==> config.mk <==
export PLATFORM = asap7
export DESIGN_NAME = imem_arbiter
export DESIGN_NICKNAME = d
export VERILOG_FILES = /design/src/rtl/imem_arbiter.sv
export SDC_FILE = /design/constraint.sdc
export NUM_CORES = 1
export LEC_CHECK = 0
export BUFFER_PORTS_ARGS = -buffer_cell BUFx2_ASAP7_75t_R
export CORE_ASPECT_RATIO = 0.8
export CORE_MARGIN = 1
export CORE_UTILIZATION = 50
export CORNER = TC
export DETAILED_ROUTE_END_ITERATION = 8
export PLACE_DENSITY = 0.92
export SLEW_MARGIN = 10
export SYNTH_ARGS = -nofsm -noshare
export SYNTH_HDL_FRONTEND = slang
export SYNTH_SLANG_ARGS = --single-unit
==> constraint.sdc <==
# times in ps, capacitances in fF
create_clock -name clk_i -period 260 [get_ports clk_i]
set_input_delay 26 -clock clk_i [delete_from_list [all_inputs] [get_ports clk_i]]
set_output_delay 26 -clock clk_i [all_outputs]
set_load 0.5 [all_outputs]
==> src/rtl/imem_arbiter.sv <==
// imem_arbiter: shares the instruction memory's single combinational read
// port between the fetch stage and the debug/loader port. Each port gets a
// valid/ready request channel and a registered, back-pressurable response.
module imem_arbiter #(
  parameter int unsigned IMEM_W     = 14,
  parameter int unsigned STARVE_MAX = 4
) (
  input  logic              clk_i,
  input  logic              rst_i,
  // fetch port
  input  logic              f_req_valid_i,
  input  logic [IMEM_W-1:0] f_req_addr_i,
  output logic              f_req_ready_o,
  output logic              f_rsp_valid_o,
  output logic [31:0]       f_rsp_data_o,
  output logic              f_rsp_err_o,
  input  logic              f_rsp_ready_i,
  // debug/loader port
  input  logic              d_req_valid_i,
  input  logic [IMEM_W-1:0] d_req_addr_i,
  output logic              d_req_ready_o,
  output logic              d_rsp_valid_o,
  output logic [31:0]       d_rsp_data_o,
  output logic              d_rsp_err_o,
  input  logic              d_rsp_ready_i,
  // memory read port
  output logic [IMEM_W-1:0] paddr_o,
  input  logic [31:0]       prdata_i
);

  localparam int unsigned CNT_W     = 4;
  localparam logic [CNT_W-1:0] CNT_SAT   = CNT_W'(15);
  localparam logic [CNT_W-1:0] STARVE_TH = CNT_W'(STARVE_MAX);

  logic              f_free;
  logic              d_free;
  logic              f_elig;
  logic              d_elig;
  logic              d_prio;
  logic              grant_f;
  logic              grant_d;

  logic              f_valid_q, f_valid_d;
  logic [31:0]       f_data_q,  f_data_d;
  logic              f_err_q,   f_err_d;
  logic              d_valid_q, d_valid_d;
  logic [31:0]       d_data_q,  d_data_d;
  logic              d_err_q,   d_err_d;
  logic [CNT_W-1:0]  starve_cnt_q, starve_cnt_d;

  // Arbitration: fetch wins unless debug has been starved long enough.
  // Grants are suppressed while reset is asserted so nothing is accepted then.
  always_comb begin
    f_free  = !f_valid_q || f_rsp_ready_i;
    d_free  = !d_valid_q || d_rsp_ready_i;
    f_elig  = f_req_valid_i && f_free;
    d_elig  = d_req_valid_i && d_free;
    d_prio  = (starve_cnt_q >= STARVE_TH);
    grant_f = !rst_i && f_elig && !(d_elig && d_prio);
    grant_d = !rst_i && d_elig && !grant_f;
  end

  // Memory address mux; defaults to the fetch address when idle.
  always_comb begin
    paddr_o = f_req_addr_i;
    if (grant_d) begin
      paddr_o = d_req_addr_i;
    end
  end

  assign f_req_ready_o = grant_f;
  assign d_req_ready_o = grant_d;

  // Fetch response slot: capture on grant, otherwise drain when consumed.
  always_comb begin
    f_valid_d = f_valid_q;
    f_data_d  = f_data_q;
    f_err_d   = f_err_q;
    if (grant_f) begin
      f_valid_d = 1'b1;
      f_data_d  = prdata_i;
      f_err_d   = |f_req_addr_i[1:0];
    end else if (f_rsp_ready_i) begin
      f_valid_d = 1'b0;
    end
  end

  // Debug response slot: same behaviour, independent of fetch traffic.
  always_comb begin
    d_valid_d = d_valid_q;
    d_data_d  = d_data_q;
    d_err_d   = d_err_q;
    if (grant_d) begin
      d_valid_d = 1'b1;
      d_data_d  = prdata_i;
      d_err_d   = |d_req_addr_i[1:0];
    end else if (d_rsp_ready_i) begin
      d_valid_d = 1'b0;
    end
  end

  // Starvation counter: counts denied debug cycles, saturating.
  always_comb begin
    starve_cnt_d = starve_cnt_q;
    if (grant_d || !d_req_valid_i) begin
      starve_cnt_d = '0;
    end else if (starve_cnt_q != CNT_SAT) begin
      starve_cnt_d = starve_cnt_q + CNT_W'(1);
    end
  end

  // Response and counter registers; reset discards pending responses.
  always_ff @(posedge clk_i) begin
    if (rst_i) begin
      f_valid_q    <= 1'b0;
      f_data_q     <= '0;
      f_err_q      <= 1'b0;
      d_valid_q    <= 1'b0;
      d_data_q     <= '0;
      d_err_q      <= 1'b0;
      starve_cnt_q <= '0;
    end else begin
      f_valid_q    <= f_valid_d;
      f_data_q     <= f_data_d;
      f_err_q      <= f_err_d;
      d_valid_q    <= d_valid_d;
      d_data_q     <= d_data_d;
      d_err_q      <= d_err_d;
      starve_cnt_q <= starve_cnt_d;
    end
  end

  assign f_rsp_valid_o = f_valid_q;
  assign f_rsp_data_o  = f_data_q;
  assign f_rsp_err_o   = f_err_q;
  assign d_rsp_valid_o = d_valid_q;
  assign d_rsp_data_o  = d_data_q;
  assign d_rsp_err_o   = d_err_q;

endmodule

* After elaboration in Yosys (flattened, before gate mapping)
Cells that the tools add are included.
** Cells by class
- Add/subtract/negate cells :: 1
- Equal/unequal tests :: 1
- Reductions and logical operators :: 21
- Multiplexer cells :: 5
- Order comparisons :: 1
** Operators with widths (count)
- $mux 14 :: 1
- $logic_and 1x1->1 :: 7
- $logic_not 1->1 :: 6
- $reduce_or 2->1 :: 3
- $add 4x1->4 const B :: 1
- $ge 4x3->1 const B :: 1
- $mux 1 :: 4
- $ne 4x4->1 const B :: 1
- $reduce_bool 2->1 :: 2
- $logic_or 1x1->1 :: 3
** Word-level totals
- Output and inout bits :: 84
- Flip-flop bits (word level) :: 72
- Word-level logic and storage cells :: 36
- Input port bits :: 66

* Depth between registers and ports, before layout
Gate-level depths: netlist of run 1.
- Depth after elaboration :: 10
- Depth in mapped cells :: 7
- Gate-level depth less buffers :: 4

* Least setup slack after synthesis of run 1
Ideal clock, no wire load.
- Kind :: register to output
- Start :: register f_valid_q, in the netlist f_rsp_valid_o
- End :: output port paddr_o[1]
- Stages on the path, launching flop included :: 7
- Data required time :: 234.0 ps
- Buffers on the path :: 2
- Path slack :: 12.3 ps
- Data arrival time :: 221.7 ps
- Cells stage by stage :: DFFHQNx1 NOR2x1 OR3x1 BUFx3 BUFx2 OA211x2 AO21x1
** On the way
- Word-level cells in the longest chain between the ends :: 8
** RTL lines
- start: declaration :: line 43 : logic f_valid_q, f_valid_d;
- start signal: assignment :: line 123 : f_valid_q <= f_valid_d;
- $logic_not 1->1 :: line 54 : f_free = !f_valid_q || f_rsp_ready_i;
- $logic_or 1x1->1 :: line 54
- $logic_and 1x1->1 :: line 56 : f_elig = f_req_valid_i && f_free;
- $logic_and 1x1->1 (2 in a row) :: line 59 : grant_f = !rst_i && f_elig && !(d_elig && d_prio);
- $logic_not 1->1 :: line 60 : grant_d = !rst_i && d_elig && !grant_f;
- $logic_and 1x1->1 :: line 60
- $mux 14 :: line 66 : if (grant_d) begin
- end: declaration :: line 27 : output logic [IMEM_W-1:0] paddr_o,
Every way passes these cells.

* Worst setup path after layout of run 1
Ends and elaborated chain as after synthesis.

==> impl_metrics.toml, run 1 <==
[timing]
worst_slew_pin_slew_ps = 143
period_minus_slack_ps = 314
slew-limit-headroom = 0.553
rsz0062_at_grt = "true"
finalCritPeriodShare = 1.21
worst_slack_ps = -54.2
maxSlewViolCount = 0
timing.fmax_ghz = 3.18
setup_viol = 15
hold_viol = 0
fin_skew_ps = 3.87

[cells_and_area]
multi_input_area_sq_um = 22.1
n_fill_cell = 455
area_delta_synth_final_pct = 36.5
regArea_sq_um = 21.0
fin_nets = 664
layout-drive-gt1-share = 0.541
insertedDiodeCount = 0

[synth]
ys_seq_area_frac = 0.421
ys_async_sr_fraction = 0
synth_seq_cells = 72
synth_area_sq_um = 49.8
synth_flop_cell = "DFFHQNx1"
syn_inst = 406
synth_warnings = 1
ys_types = 23
syn_nets = 472
syn_avg_cell_area_sq_um = 0.123

[floorplanning]
die_h_um = 10.9
core_sq_um = 96.1
dieArea_sq_um = 144
std_cell_rows = 32
initial_core_util = 0.519
io_pins = 150
die_w_um = 13.2

[setup_path]
rr_startpoint = "f_rsp_valid_o$_SDFFE_PP0P_"
slowest_stage = "DFFHQNx1"
critPathBufInv = 2
worstPathCellList = "NOR2x1, OR3x2, BUFx6f, OA211x2, AO21x1, BUFx3"
cp.arrival_ps = 288
worstSetupPathType = "flop to output pin"
crit_start = "f_rsp_valid_o$_SDFFE_PP0P_"
cp_slowest_stage_delay_ps = 60
critPathTopFamily = "simple AND/OR/NAND/NOR gates"
path_max_fanout = 6
worst_setup_path_end_kind = "output pin"
cp_data_required_time_ps = 234
cp-start-kind = "flop"

[place]
dp_hpwl_um = 905
pre_cts_ws_ps = 9.53
routabilityCongestion = 0.559
io_buffer_count = 149

[drt]
wire_per_inst_um = 2.02
via_per_inst = 6.95
route.m4.wl_um = 186
wl_m2_um = 461
drt_wl_total_um = 1350
firstDrtPassIters = 4
drtAntennaViolNets = 0
dr_wl_m3_um = 617
num_vias = 4634
drtIter0Drc = 71
drcViolationCount = 0

[cts]
cts_made_buffers = 9
clk_pin_slew_ps = 24
tritoncts = "built"
htree_levels = 3
clock_tree.root_cell = "BUFx4"
insertion_delay_ps = 63
clock-sinks = 72
clockBufferDepth = 2

[run_status]
violations = "negative setup slack"
outcome = "finished, violations left"

[power_and_ir_drop]
total_power_uw = 774
leakage_nw = 66.7
irDropWorstVdd_v = 0.00799
power.density_nw_per_um2 = 11400

[global_route]
grt.total_usage = 0.112
overflow = 0
grt_max_degree = 36
grt_pass1_vias = 4407
grt_first_pass_wirelength_um = 2100

[min_path]
min_from = "d_req_valid_i"
hold_path_class = "input port to flop"

[run]
drv_cap = 0
[per-stage QoR]
stage	instances	cell area [sq um]	hold slack, ps	setup TNS, ps	utilization
floorplan	406	49.8	35.5	0	-
global placement	604	61.6	56.1	0	0.641
detailed placement	604	61.6	56.8	0	0.641
CTS	664	67.5	4.95	-757	0.702
global route	667	68.1	4.08	-896	0.708
finish	667	68.1	6.94	-755	0.708
[report_power, final]
part           switching, mW  leakage (nW)  internal, mW
registers             0.0128          16.2         0.356
logic                 0.0696          48.3         0.103
clock network          0.119          2.24         0.114
[registers in the layout, indices dropped and copies added, names as in the netlist]
| register | count |
|---|---|
| d_rsp_err_o | 1 |
| f_rsp_data_o | 32 |
| f_rsp_valid_o | 1 |
| d_rsp_valid_o | 1 |
| starve_cnt_q | 4 |
| f_rsp_err_o | 1 |
| d_rsp_data_o | 32 |
[what timing repair did]
| action | 4_1_cts | 5_1_grt |
|---|---|---|
| hold endpoints to repair | 33 | 0 |
| endpoints found under the setup margin | 16 | 31 |
| gates cloned | 3 | 3 |
| gates resized for setup | 29 | 9 |
| pin swaps | 13 | 4 |
| hold buffers | 33 | 0 |
| setup buffers | 9 | 3 |
[cell type report]
cell class | instances | area share
well taps | 64 | 0.0274
repair buffers | 219 | 0.262
inverters | 76 | 0.0501
clock buffers | 13 | 0.0229
multi-input cells | 220 | 0.325
flip-flops and latches | 72 | 0.308
clock inverters | 3 | 0.00364
[synth_stat cells, drive strengths merged, types with 2 or more instances]
cell | n | area share
OAI21 | 2 | 0.0047
INV | 76 | 0.068
OA211 | 82 | 0.19
AOI211 | 2 | 0.0070
AND4 | 2 | 0.0044
OR3 | 5 | 0.0088
BUF | 39 | 0.070
AND3 | 2 | 0.0035
AO21 | 79 | 0.14
NOR2 | 36 | 0.063
NAND2 | 4 | 0.0082
AND2 | 2 | 0.0035
DFFHQN | 72 | 0.42
[layer usage]
metal | vias to the layer above | track usage | share of wire
M3 | 428 | 0.211 | 0.46
M7 | - | 0 | 0
M5 | 0 | 0.0440 | 0.060
M2 | 2349 | 0.247 | 0.34
M6 | 0 | 0 | 0
M1 | 1759 | - | -
M4 | 98 | 0.0466 | 0.14
[worst min-delay path, stage by stage]
cell	delay, ps
BUFx2	19
AND2x2	25
AND4x1	16
[cell usage in the layout (no fill, tap or decap), types with 2 or more instances in the layout]
master,count
BUFx4,11
INVx5,2
OR3x1,4
BUFx2,166
BUFx6f,9
BUFx12f,3
OAI21x1,2
AND3x1,2
NAND2x1,3
OA211x2,83
AO21x1,79
BUFx10,2
INVx3,3
NOR2x1,36
AOI211x1,2
AND2x2,2
DFFHQNx1,72
INVx1,74
BUFx4f,3
BUFx3,38
[worst paths after layout]
path,endpoint,slack (ps),depth (start not counted)
max reg2reg,d_rsp_data_o[7]$_SDFFE_PP0P_,5,7
min,starve_cnt_q[1]$_SDFFE_PP0P_,7,3
min reg2reg,f_rsp_err_o$_SDFFE_PP0P_,59,1
max,paddr_o[1],-54,6
[kinds of logic after synthesis]
| group | count (synthesis) | synth area share |
|---|---|---|
| AO/OA/AOI/OAI | 167 | 0.347 |
| buffers and inverters | 115 | 0.138 |
| AND/OR/NAND/NOR | 52 | 0.0936 |
| flip-flops | 72 | 0.421 |
Power figures use the tool's default switching activity.
==> run 2, diff against run 1 <==
ABC_AREA = 1   (was default)
SETUP_SLACK_MARGIN = 15.0   (was default)
==> run 2 against run 1 <==
  * Highest routed layer unchanged
  * Cell count rose by 9.4%
  * Synthesized cell count increased by 7.9%
  * The flow still finishes with violations (negative setup slack)
  * Critical path type unchanged
  * Clock-buffer cell count rose by 3
  * Largest cell class unchanged
==> impl_metrics.toml, run 2 <==
[run_status]
outcome = "finished, violations left"
violations = "negative setup slack"

[place]
routabilityCongestion = 0.557
dp_hpwl_um = 863
io_buffer_count = 149

[cts]
clk_pin_slew_ps = 23
clock_tree.root_cell = "BUFx4"
clockBufferDepth = 2
clock-sinks = 72
htree_levels = 3
cts_made_buffers = 9
insertion_delay_ps = 63
tritoncts = "built"

[timing]
finalCritPeriodShare = 1.14
whs_ps = 2.18
finalSetupTns_ps = -572
maxSlewViolCount = 0
timing.fmax_ghz = 3.37
fin_skew_ps = 3.81
rsz0062_at_grt = "true"
slew-limit-headroom = 0.798
period_minus_slack_ps = 297
hold_viol = 0
setup_viol = 36
worst_slew_pin_slew_ps = 64.6
worst_slack_ps = -37.0

[setup_path]
ff2ff_path_depth = 10
critPathBufInv = 5
path_max_fanout = 5
crit_start = "d_rsp_valid_o$_SDFFE_PP0P_"
worstSetupPathType = "flop to output pin"
cp_data_required_time_ps = 234
critPathTopFamily = "buffers and inverters"
cp.depth = 8
rr_startpoint = "d_rsp_valid_o$_SDFFE_PP0P_"
cp_slowest_stage_delay_ps = 59
cp.arrival_ps = 271
worst_setup_path_end_kind = "output pin"
slowest_stage = "DFFHQNx1"
cp-start-kind = "flop"
worstPathCellList = "OAI21x1, NOR2x1, OAI21x1, BUFx6f, BUFx3, BUFx6f, INVx3, BUFx3"

[synth]
ys_types = 18
ys_async_sr_fraction = 0
synth_seq_cells = 72
syn_inst = 438
synth_warnings = 1
synth_top_area_cell = "DFFHQNx1"
syn_nets = 504
synth_flop_cell = "DFFHQNx1"
synth_area_sq_um = 51.6
synthMostInstantiatedCell = "INVx1"
ys_top_cells_by_count = "INVx1 (119), OAI21x1 (81), DFFHQNx1 (72), NAND2x1 (50), NOR2x1 (46)"
syn_avg_cell_area_sq_um = 0.118
ys_seq_area_frac = 0.407
synthTopCellsByArea = "DFFHQNx1 (41%), OAI21x1 (18%), INVx1 (10%)"
synth_top_area_frac = 0.407

[floorplanning]
io_pins = 150
die_h_um = 11.1
core_sq_um = 101
std_cell_rows = 33
initial_core_util = 0.513
dieArea_sq_um = 148
die_w_um = 13.4

[drt]
firstDrtPassIters = 3
via_per_inst = 5.83
wl_m2_um = 432
dr_wl_m3_um = 607
drtIter0Drc = 31
drcViolationCount = 0
num_vias = 4256
wire_per_inst_um = 1.72
drtAntennaViolNets = 0
drt_wl_total_um = 1250
route.m4.wl_um = 133

[cells_and_area]
insertedDiodeCount = 0
layout-drive-gt1-share = 0.434
n_fill_cell = 439
final_cell_mix = "BUFx2 (186), INVx1 (118), OAI21x1 (81)"
final_common_cell = "BUFx2"
fin_nets = 725
area_delta_synth_final_pct = 47.2

[global_route]
overflow = 0
grt_max_degree = 25
grt.total_usage = 0.0997
grt_first_pass_wirelength_um = 1880
grt_pass1_vias = 4184

[run]
drv_cap = 0

[min_path]
hold_path_class = "input port to flop"
min_from = "prdata_i[13]"
worstHoldPathCells = 4

[power_and_ir_drop]
leakage_nw = 71.6
total_power_uw = 897
power.density_nw_per_um2 = 11800
irDropWorstVdd_v = 0.0105
## run 2: final timing paths
path                                         to  slack, ps
setup / recovery                  d_req_ready_o        -37
hold / removal    d_rsp_data_o[13]$_SDFFE_PP0P_          2
setup reg to reg   d_rsp_data_o[1]$_SDFFE_PP0P_         -4
hold reg to reg    f_rsp_data_o[8]$_SDFFE_PP0P_         66
## run 2: per-layer routing
layer,GRT usage,share of wire,vias to the layer above
M1,-,-,1733
M2,0.199,0.35,2146
M5,0.0445,0.062,0
M4,0.0485,0.11,99
M3,0.198,0.48,278
M7,0,0,-
M6,0,0,0
## run 2: worst min-delay path: stages
cell and delay, ps:
BUFx2 15, BUFx2 17, INVx1 12, OAI21x1 10
## run 2: cell type report
class | count | area, sq um | area share
Inverter | 121 | 5.35 | 0.0705
Timing Repair Buffer | 234 | 20.2 | 0.266
Tap cell | 66 | 1.92 | 0.0254
Multi-Input combinational cell | 221 | 24.7 | 0.326
Clock buffer | 16 | 2.73 | 0.0359
Sequential cell | 72 | 21.0 | 0.277
## run 2: per-stage QoR
step	worst slack, ps	instances	util	cell area, sq um
2_1_floorplan	27.3	438	-	51.6
3_3_place_gp	19.2	646	0.638	64.2
3_5_place_dp	13.7	646	0.638	64.2
4_1_cts	-39.9	709	0.710	71.4
5_1_grt	-47.7	730	0.755	75.9
6_report	-37.0	730	0.755	75.9
## run 2: what timing repair did
action | CTS | global route
pin swaps | 1 | 12
endpoints found under the setup margin | 19 | 79
resized for setup | 18 | 58
setup buffers | 8 | 6
hold buffers | 36 | 9
endpoints found under the hold margin | 70 | 9
cloned | 3 | 6
## run 2: cell families after synthesis
| logic type | Yosys count | synth area share |
|---|---|---|
| and+or+nand+nor | 102 | 0.179 |
| xor gates and xnor gates | 1 | 0.00311 |
| buffers and inverters | 145 | 0.145 |
| DFF | 72 | 0.407 |
| AOI/OAI and AO/OA | 118 | 0.266 |
## run 2: power breakdown
| group | switching (mW) | total (mW) | internal, mW | leakage [nW] |
|---|---|---|---|---|
| sequential | 0.0121 | 0.368 | 0.356 | 16.2 |
| combinational | 0.103 | 0.203 | 0.0997 | 51.6 |
| clock | 0.117 | 0.326 | 0.209 | 3.87 |
==> run 3, diff against run 2 <==
CTS_BUF_LIST = BUFx8_ASAP7_75t_R   (was default)
REMOVE_ABC_BUFFERS = 1   (was default)
clock period = 275 ps   (was 260 ps; I/O delays follow)
==> run 3 against run 2 <==
  * The run still ends with negative setup slack unresolved
  * Critical path depth is the same
  * Via count decreased by 4.3%
  * Routed wire length is 8.0% lower
  * Total power decreased by 14%
  * Sequential share of layout area up 1.6 points
  * Combinational power is 14% lower
  * Non-clock buffer count fell by 19
  * Die area unchanged
  * Register-to-register slack gained 9 ps
  * Sequential cell count is the same
  * First-iteration DRC count down 45%
  * Setup slack better by 21 ps
  * Largest power group unchanged
==> impl_metrics.toml, run 3 (synthesis results as in run 2) <==
[timing]
finalSetupTns_ps = -170
maxSlewViolCount = 0
hold_viol = 0
worst_slack_ps = -16.3
fin_skew_ps = 2.57
period_minus_slack_ps = 291
slew-limit-headroom = 0.697
timing.fmax_ghz = 3.43
setup_viol = 14
finalCritPeriodShare = 1.06
rsz0062_at_grt = "true"
worst_slew_pin_slew_ps = 97.0

[power_and_ir_drop]
p_seq_frac = 0.453
leakage_nw = 64.9
pwr-share-comb = 0.226
p_sw_uw = 219
sw_frac_of_total = 0.283
power.density_nw_per_um2 = 10800
irDropWorstVdd_v = 0.00946
p_int_uw = 555
total_power_uw = 773
clockPowerShare = 0.321

[drt]
drcViolationCount = 0
drt_wl_total_um = 1150
wire_per_inst_um = 1.62
drtIter0Drc = 17
num_vias = 4073
via_per_inst = 5.73
firstDrtPassIters = 3
drtAntennaViolNets = 0

[place]
dp_hpwl_um = 829
dp_cells = 643
io_buffer_count = 149
routabilityCongestion = 0.561
pre_cts_ws_ps = 10.3

[setup_path]
cp_data_required_time_ps = 248
path_max_fanout = 5
ff2ff_path_depth = 9
cp-start-kind = "flop"
worst_setup_path_end_kind = "output pin"
worstSetupPathType = "flop to output pin"
rr_startpoint = "d_rsp_valid_o$_SDFFE_PP0P_"
cp.arrival_ps = 264
r2r-end = "d_rsp_data_o[21]$_SDFFE_PP0P_"
r2r_setup_slack_ps = 5

[min_path]
worstHoldPathCells = 3
hold_path_class = "input port to flop"
min_to = "d_rsp_data_o[19]$_SDFFE_PP0P_"
min_from = "prdata_i[19]"

[cells_and_area]
final_common_cell = "BUFx2"
insertedDiodeCount = 0
final_core_util = 0.713
fin_nets = 706
fin_cells = 711
final_cell_mix = "BUFx2 (171), INVx1 (119), OAI21x1 (81)"
area_delta_synth_final_pct = 39.1
layout-drive-gt1-share = 0.386

[cts]
clock_tree.root_cell = "BUFx8"
cts_made_buffers = 9
clockBufferDepth = 2
tritoncts = "built"
clock-sinks = 72
htree_levels = 3
clk_pin_slew_ps = 15
insertion_delay_ps = 53

[floorplanning]
initial_core_util = 0.513
io_pins = 150
die_w_um = 13.4
std_cell_rows = 33
die_h_um = 11.1
core_sq_um = 101
dieArea_sq_um = 148

[global_route]
grt.total_usage = 0.0959
grt_max_degree = 32
grt_pass1_vias = 4197
overflow = 0
grt_first_pass_wirelength_um = 1830

[run]
drv_cap = 0

[run_status]
violations = "negative setup slack"
outcome = "finished, violations left"
==> run 3: changes by cell type in the layout (fill, tap and decap cells not counted), moves of 3 or more <==
cell     previous run  this run
BUFx10              6         0
BUFx2             186       171
BUFx3              21        27
BUFx4              10         3
BUFx4f              5         0
BUFx6f             13        10
BUFx8               0        10
NAND2x1            22        41
NAND2x2            29        10
==> run 3: cell type report <==
type	instances	area (sq um)
fill	459	28.8
multi-input combinational	221	23.6
sequential	72	21.0
timing repair buffer	215	17.6
inverter	121	5.38
tap	66	1.92
clock buffer	10	1.75
clock inverter	6	0.423
==> run 3: critical path: stages, from the launching register on <==
cell      delay [ps]
DFFHQNx1          57
OAI21x1           26
NOR2x1            19
OAI21x1           17
BUFx3             26
BUFx6f            23
NAND2x1           11
OAI21x1            9
BUFx2             21
==> run 3: power by group through the flow <==
stage	logic, mW	registers [mW]	clock network, mW
6_report	0.175	0.350	0.248
5_1_grt	0.185	0.351	0.258
4_1_cts	0.171	0.351	0.250
3_5_place_dp	0.150	0.360	0
3_3_place_gp	0.147	0.360	0
2_1_floorplan	0.0914	0.359	0
==> run 3: how the worst max path moves through the flow <==
stage                               endpoint                       start
2_1_floorplan       d_rsp_err_o$_SDFFE_PP0P_  d_rsp_valid_o$_SDFFE_PP0P_
5_1_grt                          paddr_o[13]  d_rsp_valid_o$_SDFFE_PP0P_
3_5_place_dp   d_rsp_data_o[21]$_SDFFE_PP0P_  d_rsp_valid_o$_SDFFE_PP0P_
3_3_place_gp   d_rsp_data_o[10]$_SDFFE_PP0P_  d_rsp_valid_o$_SDFFE_PP0P_
6_report                          paddr_o[8]  d_rsp_valid_o$_SDFFE_PP0P_
4_1_cts                           paddr_o[5]  d_rsp_valid_o$_SDFFE_PP0P_
==> run 3: through the flow <==
| stage | cell area (sq um) | hold WS (ps) |
|---|---|---|
| finish | 71.7 | 2.07 |
| global route | 71.7 | 0.973 |
| CTS | 70.9 | 0.676 |
| detailed placement | 63.8 | 54.5 |
| global placement | 63.8 | 54.2 |
| floorplan | 49.4 | 22.2 |
==> run 3: metal layers <==
layer	global-route usage	wire length (um)
M7	0	0
M6	0	0
M5	0.0454	81
M4	0.0447	120
M3	0.199	556
M2	0.180	393
==> run 3: what timing repair did <==
item | CTS | global route
setup buffers | 13 | 3
pin swaps | 12 | 6
gates resized for setup | 30 | 14
endpoints found under the hold margin | 44 | 0
gates cloned | 3 | 2
setup endpoints to repair | 20 | 52
hold buffers | 32 | 0
